File: src/rtl/serial_subtractor_pkg.sv
// Shared types and constants for the bit-serial subtractor.
package serial_subtractor_pkg;

    // Operand width used when no override is given.
    localparam int DEFAULT_WIDTH = 8;

    // Control states: waiting, consuming one bit per cycle, presenting a result.
    typedef enum logic [1:0] {
        IDLE  = 2'd0,
        SHIFT = 2'd1,
        DONE  = 2'd2
    } state_t;

endpackage

File: src/rtl/serial_subtractor_if.sv
// Operand/result bundle of the serial subtractor. The master issues
// operands and start; the slave (the subtractor) returns status and result.
interface serial_subtractor_if
    import serial_subtractor_pkg::*;
#(
    parameter int WIDTH = DEFAULT_WIDTH
);
    logic             start;
    logic [WIDTH-1:0] a;
    logic [WIDTH-1:0] b;
    logic             busy;
    logic             done;
    logic [WIDTH-1:0] diff;
    logic             borrow_out;

    modport master (
        output start, a, b,
        input  busy, done, diff, borrow_out
    );

    modport slave (
        input  start, a, b,
        output busy, done, diff, borrow_out
    );
endinterface

File: src/rtl/full_sub.sv
// One-bit full subtractor x - y - bin, built from two gate-level half
// subtractors whose borrows are merged by an OR gate.
module full_sub (
    input  logic x,
    input  logic y,
    input  logic bin,
    output logic d,
    output logic bout
);
    logic d1;
    logic b1;
    logic b2;
    logic x_n;
    logic d1_n;

    // First half subtractor: x - y.
    xor g_hs1_xor (d1, x, y);
    not g_hs1_not (x_n, x);
    and g_hs1_and (b1, x_n, y);

    // Second half subtractor: (x - y) - bin.
    xor g_hs2_xor (d, d1, bin);
    not g_hs2_not (d1_n, d1);
    and g_hs2_and (b2, d1_n, bin);

    // A borrow from either stage propagates out.
    or  g_bout_or (bout, b1, b2);
endmodule

File: src/rtl/serial_subtractor.sv
// Bit-serial unsigned subtractor: computes a - b one bit per cycle, LSB
// first, and publishes diff/borrow_out only when all WIDTH bits are done.
module serial_subtractor
    import serial_subtractor_pkg::*;
#(
    parameter int WIDTH = DEFAULT_WIDTH
) (
    input  logic                clk,
    input  logic                rst_n,
    serial_subtractor_if.slave  bus
);
    localparam int CNT_W = $clog2(WIDTH + 1);

    state_t             state_q, state_d;
    logic [WIDTH-1:0]   a_q, a_d;
    logic [WIDTH-1:0]   b_q, b_d;
    // Holds the WIDTH-1 most recent result bits; the final bit is merged
    // in on the completing edge straight into diff.
    logic [WIDTH-2:0]   res_q, res_d;
    logic               borrow_q, borrow_d;
    logic [CNT_W-1:0]   cnt_q, cnt_d;
    logic [WIDTH-1:0]   diff_q, diff_d;
    logic               borrow_out_q, borrow_out_d;
    logic               busy_q, busy_d;
    logic               done_q, done_d;

    logic               bit_d;
    logic               bit_bout;
    logic [WIDTH-1:0]   shifted;
    logic               last_bit;

    full_sub u_full_sub (
        .x    (a_q[0]),
        .y    (b_q[0]),
        .bin  (borrow_q),
        .d    (bit_d),
        .bout (bit_bout)
    );

    // Result register after shifting in the current difference bit.
    assign shifted  = {bit_d, res_q};
    assign last_bit = (cnt_q == CNT_W'(WIDTH - 1));

    // Next-state and datapath decisions for one clock cycle.
    always_comb begin
        // NOTE: every _d starts at its held value so no path leaves a
        // signal unassigned, which would otherwise infer a latch.
        state_d      = state_q;
        a_d          = a_q;
        b_d          = b_q;
        res_d        = res_q;
        borrow_d     = borrow_q;
        cnt_d        = cnt_q;
        diff_d       = diff_q;
        borrow_out_d = borrow_out_q;

        case (state_q)
            IDLE, DONE: begin
                // A result cycle accepts a new start exactly like idle.
                if (bus.start) begin
                    a_d      = bus.a;
                    b_d      = bus.b;
                    res_d    = '0;
                    borrow_d = 1'b0;
                    cnt_d    = '0;
                    state_d  = SHIFT;
                end else begin
                    state_d  = IDLE;
                end
            end
            SHIFT: begin
                // start is deliberately not looked at while bits are in flight.
                res_d    = shifted[WIDTH-1:1];
                a_d      = a_q >> 1;
                b_d      = b_q >> 1;
                borrow_d = bit_bout;
                cnt_d    = cnt_q + CNT_W'(1);
                if (last_bit) begin
                    diff_d       = shifted;
                    borrow_out_d = bit_bout;
                    state_d      = DONE;
                end
            end
            default: state_d = IDLE;
        endcase

        busy_d = (state_d == SHIFT);
        done_d = (state_d == DONE);
    end

    // All state, including registered status outputs, updates here.
    always_ff @(posedge clk or negedge rst_n) begin
        if (!rst_n) begin
            // NOTE: the operand/result shift registers are reset as well, so
            // an operation abandoned by reset leaves nothing behind.
            state_q      <= IDLE;
            a_q          <= '0;
            b_q          <= '0;
            res_q        <= '0;
            borrow_q     <= 1'b0;
            cnt_q        <= '0;
            diff_q       <= '0;
            borrow_out_q <= 1'b0;
            busy_q       <= 1'b0;
            done_q       <= 1'b0;
        end else begin
            // NOTE: non-blocking updates so every flop samples pre-edge values.
            state_q      <= state_d;
            a_q          <= a_d;
            b_q          <= b_d;
            res_q        <= res_d;
            borrow_q     <= borrow_d;
            cnt_q        <= cnt_d;
            diff_q       <= diff_d;
            borrow_out_q <= borrow_out_d;
            busy_q       <= busy_d;
            done_q       <= done_d;
        end
    end

    assign bus.busy       = busy_q;
    assign bus.done       = done_q;
    assign bus.diff       = diff_q;
    assign bus.borrow_out = borrow_out_q;
endmodule

File: src/flat_wrapper.sv
// flat-port wrapper written by rule: the top's interface ports become plain ports
module serial_subtractor_flat import serial_subtractor_pkg::*;
#(
    parameter int WIDTH = DEFAULT_WIDTH
)
  (clk, rst_n, bus_start, bus_a, bus_b, bus_busy, bus_done, bus_diff, bus_borrow_out);
  serial_subtractor_if #(.WIDTH(WIDTH)) bus_i ();
  input  logic clk;
  input  logic rst_n;
  input wire logic [$bits(bus_i.start)-1:0] bus_start;
  input wire logic [$bits(bus_i.a)-1:0] bus_a;
  input wire logic [$bits(bus_i.b)-1:0] bus_b;
  output wire logic [$bits(bus_i.busy)-1:0] bus_busy;
  output wire logic [$bits(bus_i.done)-1:0] bus_done;
  output wire logic [$bits(bus_i.diff)-1:0] bus_diff;
  output wire logic [$bits(bus_i.borrow_out)-1:0] bus_borrow_out;
  assign bus_i.start = bus_start;
  assign bus_i.a = bus_a;
  assign bus_i.b = bus_b;
  assign bus_busy = bus_i.busy;
  assign bus_done = bus_i.done;
  assign bus_diff = bus_i.diff;
  assign bus_borrow_out = bus_i.borrow_out;
  serial_subtractor #(.WIDTH(WIDTH)) u_core (.clk(clk), .rst_n(rst_n), .bus(bus_i));
endmodule
File: config.mk
export PLATFORM = asap7
export DESIGN_NAME = serial_subtractor_flat
export DESIGN_NICKNAME = d
export VERILOG_FILES = /design/src/rtl/serial_subtractor_pkg.sv /design/src/rtl/serial_subtractor_if.sv /design/src/rtl/full_sub.sv /design/src/rtl/serial_subtractor.sv /design/src/flat_wrapper.sv
export SDC_FILE = /design/constraint.sdc
export NUM_CORES = 1
export LEC_CHECK = 0
export BUFFER_PORTS_ARGS = -buffer_cell BUFx3_ASAP7_75t_R
export CELL_PAD_IN_SITES_DETAIL_PLACEMENT = 1
export CELL_PAD_IN_SITES_GLOBAL_PLACEMENT = 2
export CORE_UTILIZATION = 39
export CORNER = TC
export DETAILED_ROUTE_END_ITERATION = 12
export GPL_TIMING_DRIVEN = 0
export HOLD_SLACK_MARGIN = 8.0
export PLACE_DENSITY = 0.83
export RECOVER_POWER = 25
export SLEW_MARGIN = 5
export SYNTH_ARGS = -nofsm -noshare
export SYNTH_HDL_FRONTEND = slang
export SYNTH_HIERARCHICAL = 1
export SYNTH_MINIMUM_KEEP_SIZE = 0
export SYNTH_SLANG_ARGS = --single-unit
File: constraint.sdc
# times in ps, capacitances in fF
create_clock -name clk -period 300 [get_ports clk]
set_clock_uncertainty 20 [all_clocks]
set_input_delay 90 -clock clk [delete_from_list [all_inputs] [get_ports clk]]
set_output_delay 90 -clock clk [all_outputs]
set_load 2 [all_outputs]
### Yosys cells after proc, flatten, opt, wreduce, memory -nomap -nowiden

Index checks and enable logic that the tools add are counted.

| word-level totals | value |
|---|---|
| output and inout port bits | 11 |
| register bits after elaboration | 41 |
| word-level logic and storage cells | 42 |
| input port bits | 19 |

| cells by class | value |
|---|---|
| reductions and logical operators | 5 |
| add/subtract/negate cells | 1 |
| eq/ne operators | 6 |
| bitwise logic cells | 7 |
| muxes and demuxes | 13 |

Operators with widths:

| operator | count |
|---|---|
| case mux 8 bit (2 select lines) | 2 |
| 2-to-1 mux 8 bit | 2 |
| case mux 7 bit (2 select lines) | 1 |
| case mux 4 bit (2 select lines) | 1 |
| 2-to-1 mux 7 bit | 1 |
| adder 4 x 1 -> 4 bit (second input constant) | 1 |
| equality test 2 x 1 -> 1 bit (second input constant) | 2 |
| equality test 2 bit (second input constant) | 2 |
| equality test 4 x 3 -> 1 bit (second input constant) | 1 |
| 2-to-1 mux 4 bit | 1 |
| case mux 2 bit (2 select lines) | 1 |
| AND reduction 2 bit | 2 |
| AND 1 bit | 2 |
| zero test 2 bit | 1 |
| 2-to-1 mux 1 bit | 2 |
| 2-to-1 mux 2 bit | 1 |
| != test 2 bit (second input constant) | 1 |
| NOT 1 bit | 2 |
| case mux 1 bit (2 select lines) | 1 |
| nonzero test 2 bit | 1 |
| OR reduction 2 bit | 1 |
| XOR 1 bit | 2 |
| bitwise OR 1 bit | 1 |

### Longest topological paths before layout

Gate-level depths: netlist of the first run.

| logic depth | value |
|---|---|
| depth after elaboration | 5 |
| gate-level depth with buffers | 6 |
| gate-level depth less buffers | 6 |

### Modules after synthesis

Netlist of the first run, hierarchy kept.

Modules (own cells, without submodules):

| module | area an instance (sq um) | cells each | times used | sequential area each (sq um) |
|---|---|---|---|---|
| serial_subtractor | 26.390 | 160 | 1 | 14.784 |
| full_sub | 0.350 | 3 | 1 | 0.000 |

### Worst setup path before layout of the first run

No wires, ideal clock.

| path | value |
|---|---|
| path kind | register to output |
| start | reg u_core.busy_q (netlist: u_core/bus.busy) |
| end | out bus_busy |
| stages on the path, launching flop included | 4 |
| setup slack | 67.2 ps |
| required time | 190.0 ps |
| arrival time | 122.8 ps |
| cell sequence | DFFASRHQNx1 -> BUFx6f -> INVx4 -> BUFx3 |

RTL lines:

| element | RTL line | text |
|---|---|---|
| from (decl) | serial_subtractor.sv:24 | `logic busy_q, busy_d;` |
| from (signal assigned) | serial_subtractor.sv:116 | `busy_q <= busy_d;` |
| to (decl) | flat_wrapper.sv:13 | `output wire logic [$bits(bus_i.busy)-1:0] bus_busy;` |

No word-level cell between the ends.

### Final worst setup path of the first run

| path | value |
|---|---|
| start | reg u_core.busy_q (netlist: u_core/bus.busy) |
| end | out bus_busy |

No word-level cell between the ends.

==> results of run 1 <==
==> timing repair <==
item,4_1_cts,5_1_grt
gates resized for setup,2,0
setup endpoints to repair,1,0
setup buffers,1,0
==> worst register-to-register path, stage by stage (launching register included) <==
cell         delay [ps]
DFFASRHQNx1          66
BUFx6f               24
BUFx3                26
AND2x4               26
AOI21x1              21
BUFx3                33
OA31x2               31
==> registers in the layout, summed over array words and instances, names as in the netlist <==
name	count
u_core/a_q	8
u_core/b_q	8
u_core/bus.diff	8
u_core/res_q	7
u_core/cnt_q	4
u_core/borrow_q	1
u_core/bus.borrow_out	1
u_core/bus.busy	1
u_core/bus.done	1
==> synthesized netlist by cell type, drive strengths merged <==
library cell   n
AND2           2
AND3          15
AND5           9
AO21           6
AO221         14
AO31           1
AO32           6
AOI21          8
BUF           12
DFFASRHQN     39
FA             1
INV           36
NAND2          1
NOR3           1
OA31           1
OAI22          6
OR3            1
OR4            2
TIEHI          1
XNOR2          1
==> layer usage <==
metal  vias up  GRT usage, %  part of all wire [%]
M3          80          11.3                    50
M5           0          2.18                   3.9
M7           -             0                     0
M6           0             0                     0
M1         684             -                     -
M4          23          1.87                   5.6
M2        1086          13.1                    41
==> placed cells by master (no fill, tap or decap) <==
cell type    netlist  routed
DFFASRHQNx1       39      39
TIEHIx1            1      39
BUFx3              4      32
INVx1             32      32
AND3x1            15      15
AO221x1           14      14
BUFx2              5      11
AND5x1             9       9
AOI21x1            8       8
AO32x1             6       6
OAI22x1            6       6
AO21x1             4       4
INVx3              2       3
BUFx6f             3       3
AO21x2             2       2
BUFx10             0       1
BUFx8              0       1
INVx6              0       1
INVx2              1       1
AND2x2             1       1
OR4x2              1       1
AND2x4             1       1
OR3x1              1       1
OR4x1              1       1
NOR3x1             1       1
XNOR2x2            1       1
NAND2x1            1       1
AO31x2             1       1
OA31x2             1       1
FAx1               1       1
==> power by group <==
part / internal, uW / switching [uW]
registers: 248 / 45.6
logic: 161 / 180
clock network: 43.4 / 50.4
total: 452 / 276
==> cell families (layout without fill, tap and decap cells) <==
kind of cell               after synthesis  in the layout  synth area share [%]
other                                    1             39                 0.164
DFF                                     39             39                  55.3
adders and majority gates                1              1                 0.763
AOI/OAI and AO/OA                       42             42                  20.8
xor gates and xnor gates                 1              1                 0.600
and+or+nand+nor                         31             31                  11.8
buffers and inverters                   48             85                  10.6
==> stage by stage <==
| step | setup slack, ps | hold WS [ps] | area (sq um) | std cells |
|---|---|---|---|---|
| 2_1_floorplan | 67.2 | 34.8 | 28.4 | 201 |
| 3_3_place_gp | 36.7 | 37.7 | 32.7 | 290 |
| 3_5_place_dp | 36.1 | 38.8 | 32.7 | 290 |
| 4_1_cts | 6.86 | 26.5 | 33.5 | 298 |
| 5_1_grt | 0.879 | 29.8 | 33.5 | 298 |
| 6_report | 8.35 | 32.2 | 33.5 | 298 |
==> area by class of cell <==
cell class              count  area, sq um  area share (%)
plain buffers              11         1.06            3.18
flip-flops and latches     39         14.8            44.1
clock buffers               7        0.744            2.22
multi-input cells          75         9.07            27.1
tie cells                  39         1.71            5.09
well taps                  60         1.75            5.22
repair buffers             30         2.61            7.79
inverters                  36         1.72            5.13
clock inverters             1       0.0729           0.217
==> final timing paths <==
| path | from | end | slack [ps] |
|---|---|---|---|
| max | u_core/bus.busy | bus_busy | 8 |
| min | bus_a[7] | u_core/a_q[7] | 32 |
| max reg2reg | u_core/bus.busy | u_core/cnt_q[1] | 38 |
| max in group asynchronous | rst_n | u_core/b_q[7] | 180 |
| min reg2reg | u_core/bus.diff[6] | u_core/bus.diff[6] | 35 |
| min in group asynchronous | rst_n | u_core/a_q[6] | 39 |
==> results by group, run 1 <==
Worst setup path
  – Critical path depth: 3
  – CP endpoint kind: output port
  – CP required: 190 ps
  – Cell chain of the critical path: BUFx6f, INVx6, BUFx3
  – Register-to-Register Path Depth: 6
  – WP buf/inv: 3
  – Crit-path slowest cell: DFFASRHQNx1
  – Setup crit start kind: flop
  – Crit path max-delay family: flip-flops
  – Critical path's largest stage delay: approximately 66 ps
  – Crit-path max FO: 19
  – WP data arrival: 182 ps
  – Kind of critical path: reg -> out

Detailed routing
  – DRT iter0 DRCs: 39
  – Pre-antenna DRT Iters: 3
  – Vias per cell: approximately 6.3
  – M4 wire len: ~27 um
  – Drt total wl: slightly below 500 um
  – Final ANT Viol Nets: 0
  – Via count: around 1900
  – Wl on M2: 197 um
  – Drt wl/cell: 1.63 um
  – Drc violations: 0
  – DR WL M3: 242 um

Synthesis
  – Sequential-to-total area share from yosys stat: approximately 55%
  – Synth cell types: 28
  – Yosys top cell by area: DFFASRHQNx1
  – Yosys reg bits: 39
  – Syn_area_per_cell: 0.164 sq um
  – Yosys warns: 34
  – Ranking of synthesized cells by area: DFFASRHQNx1 (55%), AO221x1 (7.6%), INVx1 (5.2%)
  – Yosys top cell area share: between 50% and 60%
  – Mapped Area: ~27 sq um
  – Gate Count Post-Synth: about 160

Cells and area
  – Share of cells above drive strength 1: 25.6%
  – Fillers: between 400 and 500
  – Layout Area Growth over Synthesis: 25.4%
  – Ant. Diodes: 0
  – Post-layout util: about half
  – Final nets: 257

GRT
  – Global-route wire length before repair: 813 um
  – Vias in the first global route: between 1500 and 2000
  – Total grt overflow: 0
  – Largest net degree at the start of global routing: 40
  – Total Routing Usage GR: under 10%

Clocking
  – # hold bufs at CTS: 0
  – Worst-case clock buffer depth: 2
  – H-tree levels: 2
  – CTS tree: done
  – Reg clk slew, reported paths: between 30 and 40 ps
  – Inserted Clock Buffers: 5
  – Clk Latency, worst-skew pair: 54 ps
  – Root Driver: BUFx2
  – CTS Sinks: 39

Placed design
  – Hpwl dp: between 300 and 400 um
  – Port bufs: 29
  – Final Wtd Congestion: 0.514

Floorplan
  – CORE AREA: 66.5 sq um
  – Die Ht: 10.3 um
  – Row count: 30
  – DIE AREA: between 100 and 150 sq um
  – Chip width: approximately 10 um
  – Initial Util: 40.2%
  – Ports: 30

Min path
  – Worst min path class: in -> reg
  – WHS Path Cells: 2

Power and ir drop
  – Max VDD drop: approximately 4300 uV
  – Static Leak: 0.0201 uW
  – Pwr dens: 21700 nW/um^2
  – Total Power: ~730 uW

STA
  – Tcrit/Tclk final: 97.2%
  – # setup viols final: 0
  – Worst Tran Pin Value: 171 ps
  – Pins over their slew limit: 0
  – Setup_tns: 0 ps
  – RSZ-0062 raised after global routing: no
  – Worst relative slew slack: about 46%
  – Hold Vio Cnt, Final: 0
  – Tmin final: 292 ps
  – F_max: 3.43 GHz

Status
  – Status: completed

Job
  – Maxcap violations: 0
Note: power is estimated with default switching activity, not from simulation.
==> inputs of run 2 (changes only) <==
- CORE_MARGIN: not set -> 2
- SYNTH_HIERARCHICAL: 1 -> not set
- SYNTH_MINIMUM_KEEP_SIZE: 0 -> not set
==> run 2 against run 1 <==
Against the previous run:
- critical path type unchanged
- combinational power grew 7.0%
- cell count increased by 3.0%
- global-route usage fell by 1.2 points
- area after synthesis decreased by 0.27%
==> results by group, run 2 <==
Status
  – Status: completed

Synthesis
  – Syn_area_per_cell: 0.159 sq um (-3.2%)
  – Adder-Cell Fraction of Synth Area: 0.765% (+0.0021 points)
  – Area share of and/or/nand/nor cells after synthesis: 11.8% (+0.032 points)
  – Synth cell types: 22 (-21%)
  – XOR/XNOR Fraction of Synth Area: 0% (-0.60 points)
  – Main combinational cell family by area after synthesis: compound AO/OA/AOI/OAI gates
  – Yosys reg bits: 39 (unchanged)
  – Ranking of synthesized cells by area: DFFASRHQNx1 (55%), AO221x1 (7.7%), INVx1 (6.4%)
  – Synth cell count leaders: DFFASRHQNx1 (39), INVx1 (39), AND3x1 (16)
  – Mapped Area: 26.7 sq um (-0.27%)
  – Gate Count Post-Synth: 168 (+3.1%)
  – Yosys top cell by area: DFFASRHQNx1
  – Most used DFF post-synth: DFFASRHQNx1
  – Sequential-to-total area share from yosys stat: 55.4% (+0.15 points)
  – Yosys warns: 1 (-97%)
  – Yosys top cell area share: 55.4% (+0.15 points)
  – Post-synthesis compound-gate area fraction: 19.8% (-0.93 points)
  – Async SR Flop Fraction: 100% (unchanged)

STA
  – Worst relative slew slack: 48.3% (+1.8 points)
  – Hold Vio Cnt, Final: 0 (unchanged)
  – Tmin final: 289 ps (-2.18 ps)
  – Setup_tns: 0 ps (unchanged)
  – Worst Tran Pin Value: 165 ps (-5.75 ps)
  – Tcrit/Tclk final: 96.5% (-0.73 points)
  – RSZ-0062 raised after global routing: no
  – Pins over their slew limit: 0 (unchanged)
  – # setup viols final: 0 (unchanged)
  – F_max: 3.45 GHz (+0.75%)

Detailed routing
  – Drc violations: 0 (unchanged)
  – Pre-antenna DRT Iters: 3 (unchanged)
  – DRT iter0 DRCs: 31 (-21%)
  – Drt total wl: 536 um (+10%)
  – Vias per cell: 6.06 (-3.6%)
  – Final ANT Viol Nets: 0 (unchanged)
  – Drt wl/cell: 1.75 um (+7.1%)
  – Via count: 1860 (-0.69%)

Worst setup path
  – Crit path max-delay family: flip-flops
  – Crit-path max FO: 3 (-16)
  – WP buf/inv: 3 (unchanged)
  – CP required: 190 ps (about the same)
  – CP endpoint kind: output port
  – Kind of critical path: reg -> out
  – WP data arrival: 179 ps (-2 ps)
  – Setup crit start kind: flop
  – Critical path's largest stage delay: 68 ps (+2 ps)
  – CP dominant cell by count: BUFx3
  – Cell chain of the critical path: INVx1, BUFx3, BUFx3
  – Crit-path slowest cell: DFFASRHQNx1

Floorplan
  – Initial Util: 40.1% (-0.11 points)
  – Die Ht: 12.3 um (+19%)
  – CORE AREA: 66.5 sq um (unchanged)
  – DIE AREA: 151 sq um (+42%)
  – Chip width: 12.3 um (+19%)
  – Row count: 30 (unchanged)
  – Ports: 30 (unchanged)

Placed design
  – Final Wtd Congestion: 0.524 (+2.0%)
  – Hpwl dp: 394 um (+9.4%)
  – Port bufs: 28 (-3.4%)

Clocking
  – Inserted Clock Buffers: 5 (unchanged)
  – Clk Latency, worst-skew pair: 53 ps (about the same)
  – H-tree levels: 2 (unchanged)
  – Root Driver: BUFx2
  – CTS Sinks: 39 (unchanged)
  – Worst-case clock buffer depth: 2 (unchanged)
  – CTS tree: done
  – Reg clk slew, reported paths: 36 ps (-3 ps)

GRT
  – Total Routing Usage GR: 4.64% (-1.2 points)
  – Vias in the first global route: 1893 (+5.6%)
  – Total grt overflow: 0 (unchanged)
  – Largest net degree at the start of global routing: 40 (unchanged)
  – Global-route wire length before repair: 914 um (+12%)

Power and ir drop
  – Static Leak: 0.0207 uW (+3.0%)
  – Total Power: 728 uW (about the same)
  – Pwr dens: 21600 nW/um^2 (-0.57%)
  – Max VDD drop: 3850 uV (-9.9%)

Cells and area
  – Ant. Diodes: 0 (unchanged)
  – Most frequent cells in the layout: INVx1 (39), DFFASRHQNx1 (39), TIEHIx1 (39), BUFx3 (34), AND3x1 (16)
  – Layout Area Growth over Synthesis: 26.4%
  – Share of cells above drive strength 1: 29.6% (+3.9 points)
  – Final nets: 266 (+3.5%)

Job
  – Maxcap violations: 0 (unchanged)

Min path
  – Worst min path class: in -> reg
[run 2: cell count changes after synthesis, moves of 2 or more]
cell and delta:
AND5x1 -8, OA21x2 +10, INVx1 +7, BUFx3 -4, BUFx6f +2, AO21x2 -2, AOI21x1 -8, OR5x1 +9
AO32x1 +4, OAI22x1 -6, BUFx2 +3, INVx3 -2
[run 2: final timing paths]
kind	from	end	slack (ps)	depth (start not counted)
setup / recovery	u_core.bus.done	bus_done	11	3
hold / removal	bus_b[7]	u_core.b_q[7]	34	2
setup reg to reg	u_core.bus.busy	u_core.bus.diff[0]	38	5
hold reg to reg	u_core.res_q[4]	u_core.res_q[3]	46	2
max in group asynchronous	rst_n	u_core.bus.diff[0]	180	1
min in group asynchronous	rst_n	u_core.b_q[4]	42	1
[run 2: cell families (layout without fill, tap and decap cells)]
group,count (synthesis),count (layout)
AOI/OAI and AO/OA,41,41
DFF,39,39
buffers and inverters,54,95
other,1,39
adders and majority gates,1,1
and+or+nand+nor,32,32
[run 2: what timing repair did]
item / in CTS / in global routing
setup endpoints to repair: 2 / 1
resized for setup: 2 / 0
setup buffers: 4 / 2
hold buffers: 0 / 0
[run 2: per-stage QoR]
step           utilization (%)  hold slack, ps  cells  cell area, sq um  worst slack, ps
2_1_floorplan                -            46.0    206              28.3             56.2
4_1_cts                   50.5            27.0    305              33.5             2.85
3_5_place_dp              48.9            48.8    294              32.5             24.6
6_report                  50.7            33.7    307              33.7             10.5
5_1_grt                   50.7            29.8    307              33.7           0.0963
3_3_place_gp              48.9            48.1    294              32.5             26.4
[run 2: metal layers]
layer  wire, um  global-route usage [%]  up-vias  part of all wire [%]
M1            -                       -      704                     -
M2          202                    10.0     1043                    38
M3          267                    9.50       89                    50
M4           37                    1.27       24                   6.9
M5           30                    1.82        0                   5.6
M6            0                       0        0                     0
M7            0                       0        -                     0
[run 2: report_power, final]
| part | internal (uW) | switching (uW) | total, uW | leakage, uW |
|---|---|---|---|---|
| combinational | 184 | 182 | 365 | 0.0134 |
| clock | 37.4 | 47.1 | 84.5 | 0.000784 |
| sequential | 250 | 27.9 | 278 | 0.00659 |
[run 2: layout make-up]
type / instances / area [sq um]
Multi-Input combinational cell: 74 / 8.65
Buffer: 13 / 1.37
Inverter: 40 / 1.78
Timing Repair Buffer: 34 / 2.96
Tap cell: 60 / 1.75
Sequential cell: 39 / 14.8
Fill cell: 451 / 32.8
Tie cell: 39 / 1.71
Clock buffer: 8 / 0.714
[run 2: worst register-to-register path: cells and delay by family (launching register included)]
family | cells | stage delay [ps]
buffers and inverters | 3 | 77
AOI/OAI and AO/OA | 1 | 25
DFF | 1 | 75
and+or+nand+nor | 1 | 47
==> inputs of run 3 (changes only) <==
- SYNTH_HIERARCHICAL: not set -> 1
- SYNTH_MINIMUM_KEEP_SIZE: not set -> 0
==> run 3 against run 2 <==
Against the previous run:
- fmax barely moved
- cell count decreased by 2.9%
- worst hold slack lost 1.7 ps
- utilization hardly changed
- sequential share of layout area is essentially flat
- design area about the same
- total power increased by 0.32%
- register-to-register slack about the same
==> results by group, run 3 (synthesis gave the netlist of run 1 again) <==
Worst setup path
  – CP startpoint: u_core/bus.busy
  – Register-to-Register Path Depth: 6 (+1)
  – Crit-path max FO: 19 (+16)
  – CP required: 190 ps (about the same)
  – R2R Path Start: u_core/bus.busy
  – WP data arrival: 179 ps (about the same)
  – Setup crit start kind: flop
  – CP endpoint kind: output port
  – Kind of critical path: reg -> out

Power and ir drop
  – Switch share: 38.1% (+2.8 points)
  – Int Pwr: 452 uW (-4.0%)
  – Static Leak: 0.0202 uW (-2.6%)
  – Clock network power share: 12.8% (+1.2 points)
  – Max VDD drop: 3890 uV (+1.2%)
  – Seq pwr share: 40.2% (+2.0 points)
  – Psw: 278 uW (+8.2%)
  – Pwr dens: 21700 nW/um^2 (+0.27%)
  – Logic gate share of total power: 47.1% (-3.1 points)

Detailed routing
  – Vias per cell: 6.10 (+0.75%)
  – DRT iter0 DRCs: 59 (+90%)
  – Final ANT Viol Nets: 0 (unchanged)
  – Via count: 1819 (-2.2%)
  – Drt total wl: 522 um (-2.6%)
  – Drt wl/cell: 1.75 um (+0.33%)
  – Drc violations: 0 (unchanged)
  – Pre-antenna DRT Iters: 4 (+1)

Floorplan
  – DIE AREA: 151 sq um (+0.18%)
  – Ports: 30 (unchanged)
  – Row count: 30 (unchanged)
  – Initial Util: 40.2% (+0.11 points)
  – Die Ht: 12.3 um (about the same)
  – Chip width: 12.3 um (about the same)
  – CORE AREA: 66.5 sq um (unchanged)

STA
  – Tmin final: 289 ps (-0.102 ps)
  – Setup_tns: 0 ps (unchanged)
  – Tcrit/Tclk final: 96.5% (about the same)
  – Setup slack after layout: 10.6 ps (+0.102 ps)
  – F_max: 3.46 GHz (about the same)
  – Worst relative slew slack: 48.6% (+0.26 points)
  – RSZ-0062 raised after global routing: no
  – Worst Tran Pin Value: 165 ps (-0.846 ps)
  – Hold Vio Cnt, Final: 0 (unchanged)
  – Pins over their slew limit: 0 (unchanged)
  – # setup viols final: 0 (unchanged)

GRT
  – Total grt overflow: 0 (unchanged)
  – Largest net degree at the start of global routing: 40 (unchanged)
  – Global-route wire length before repair: 874 um (-4.4%)
  – Vias in the first global route: 1787 (-5.6%)
  – Total Routing Usage GR: 4.51% (-0.14 points)

Cells and area
  – Share of cells above drive strength 1: 25.6% (-3.9 points)
  – Fillers: 452 (+0.22%)
  – Most frequent cells in the layout: DFFASRHQNx1 (39), TIEHIx1 (39), BUFx3 (32), INVx1 (32), AND3x1 (15)
  – Ant. Diodes: 0 (unchanged)
  – Final nets: 257 (-3.4%)
  – Layout Area Growth over Synthesis: 26.1%

Placed design
  – DP Worst Slack: 36.0 ps (+11.4 ps)
  – Hpwl dp: 389 um (-1.3%)
  – Final Wtd Congestion: 0.513 (-2.2%)
  – Port bufs: 29 (+3.6%)

Clocking
  – Clk Latency, worst-skew pair: 55 ps (about the same)
  – CTS Sinks: 39 (unchanged)
  – Reg clk slew, reported paths: 37 ps (+2 ps)
  – H-tree levels: 2 (unchanged)
  – Worst-case clock buffer depth: 2 (unchanged)
  – Inserted Clock Buffers: 5 (unchanged)
  – # hold bufs at CTS: 0 (unchanged)
  – Root Driver: BUFx2
  – CTS tree: done

Min path
  – Worst min path class: in -> reg
  – WHS Path Cells: 2 (unchanged)
  – Worst Hold Launch: bus_a[7]

Status
  – Status: completed

Job
  – Maxcap violations: 0 (unchanged)
[run 3: cell types whose count changed in the layout (fill, tap and decap cells not counted), sizes merged, moves of 6 or more]
cell,delta
OA21,-10
OR5,-9
OAI22,+6
AOI21,+8
BUF,-7
AND5,+8
[run 3: critical path, stage by stage, from the launching register on]
cell and delay, ps:
DFFASRHQNx1 65, BUFx6f 25, CKINVDCx8 13, BUFx3 22
[run 3: power by group through the flow]
stage | Sequential (uW) | Combinational (uW) | Clock, uW
after CTS | 294 | 345 | 94.7
after detailed placement | 300 | 344 | 0
after floorplan | 293 | 272 | 0
after global routing | 298 | 366 | 99.4
after global placement | 298 | 341 | 0
final | 293 | 344 | 93.1
[run 3: metal layers]
metal	part of all wire (%)	vias to the layer above	wire, um	global-route usage (%)
M2	40	1020	210	10.0
M4	7.9	24	41	1.69
M7	0	-	0	0
M3	47	91	245	8.69
M6	0	0	0	0
M5	4.6	0	24	1.63
M1	-	684	-	-
[run 3: per-stage QoR]
| stage | total power, uW | hold WS (ps) | util (%) | instance area, sq um | std cells |
|---|---|---|---|---|---|
| floorplan | 565 | 34.8 | - | 28.4 | 201 |
| CTS | 734 | 26.2 | 50.4 | 33.5 | 298 |
| finish | 730 | 32.1 | 50.7 | 33.7 | 298 |
| detailed placement | 644 | 36.7 | 49.2 | 32.7 | 290 |
| global placement | 639 | 37.0 | 49.2 | 32.7 | 290 |
| global route | 763 | 27.5 | 50.7 | 33.7 | 298 |
[run 3: path summary, 6_finish.rpt]
path	endpoint	slack, ps
setup / recovery	bus_busy	11
min in group asynchronous	u_core/b_q[4]	41
hold reg to reg	u_core/bus.diff[6]	36
max in group asynchronous	u_core/bus.diff[0]	183
setup reg to reg	u_core/cnt_q[1]	38
hold / removal	u_core/a_q[7]	32
[run 3: final cells by class]
class	instances	area, sq um	area share, %
buffer	11	1.06	3.16
clock buffer	7	0.744	2.20
clock inverter	1	0.0729	0.216
inverter	36	1.92	5.71
multi-input combinational	75	9.07	26.9
sequential	39	14.8	43.8
tap	60	1.75	5.19
tie	39	1.71	5.06
timing repair buffer	30	2.61	7.74
[run 3: what timing repair did]
action                                  in CTS  in global routing
endpoints found under the setup margin       1                  1
resized for setup                            2                  1
setup buffers                                1                  0
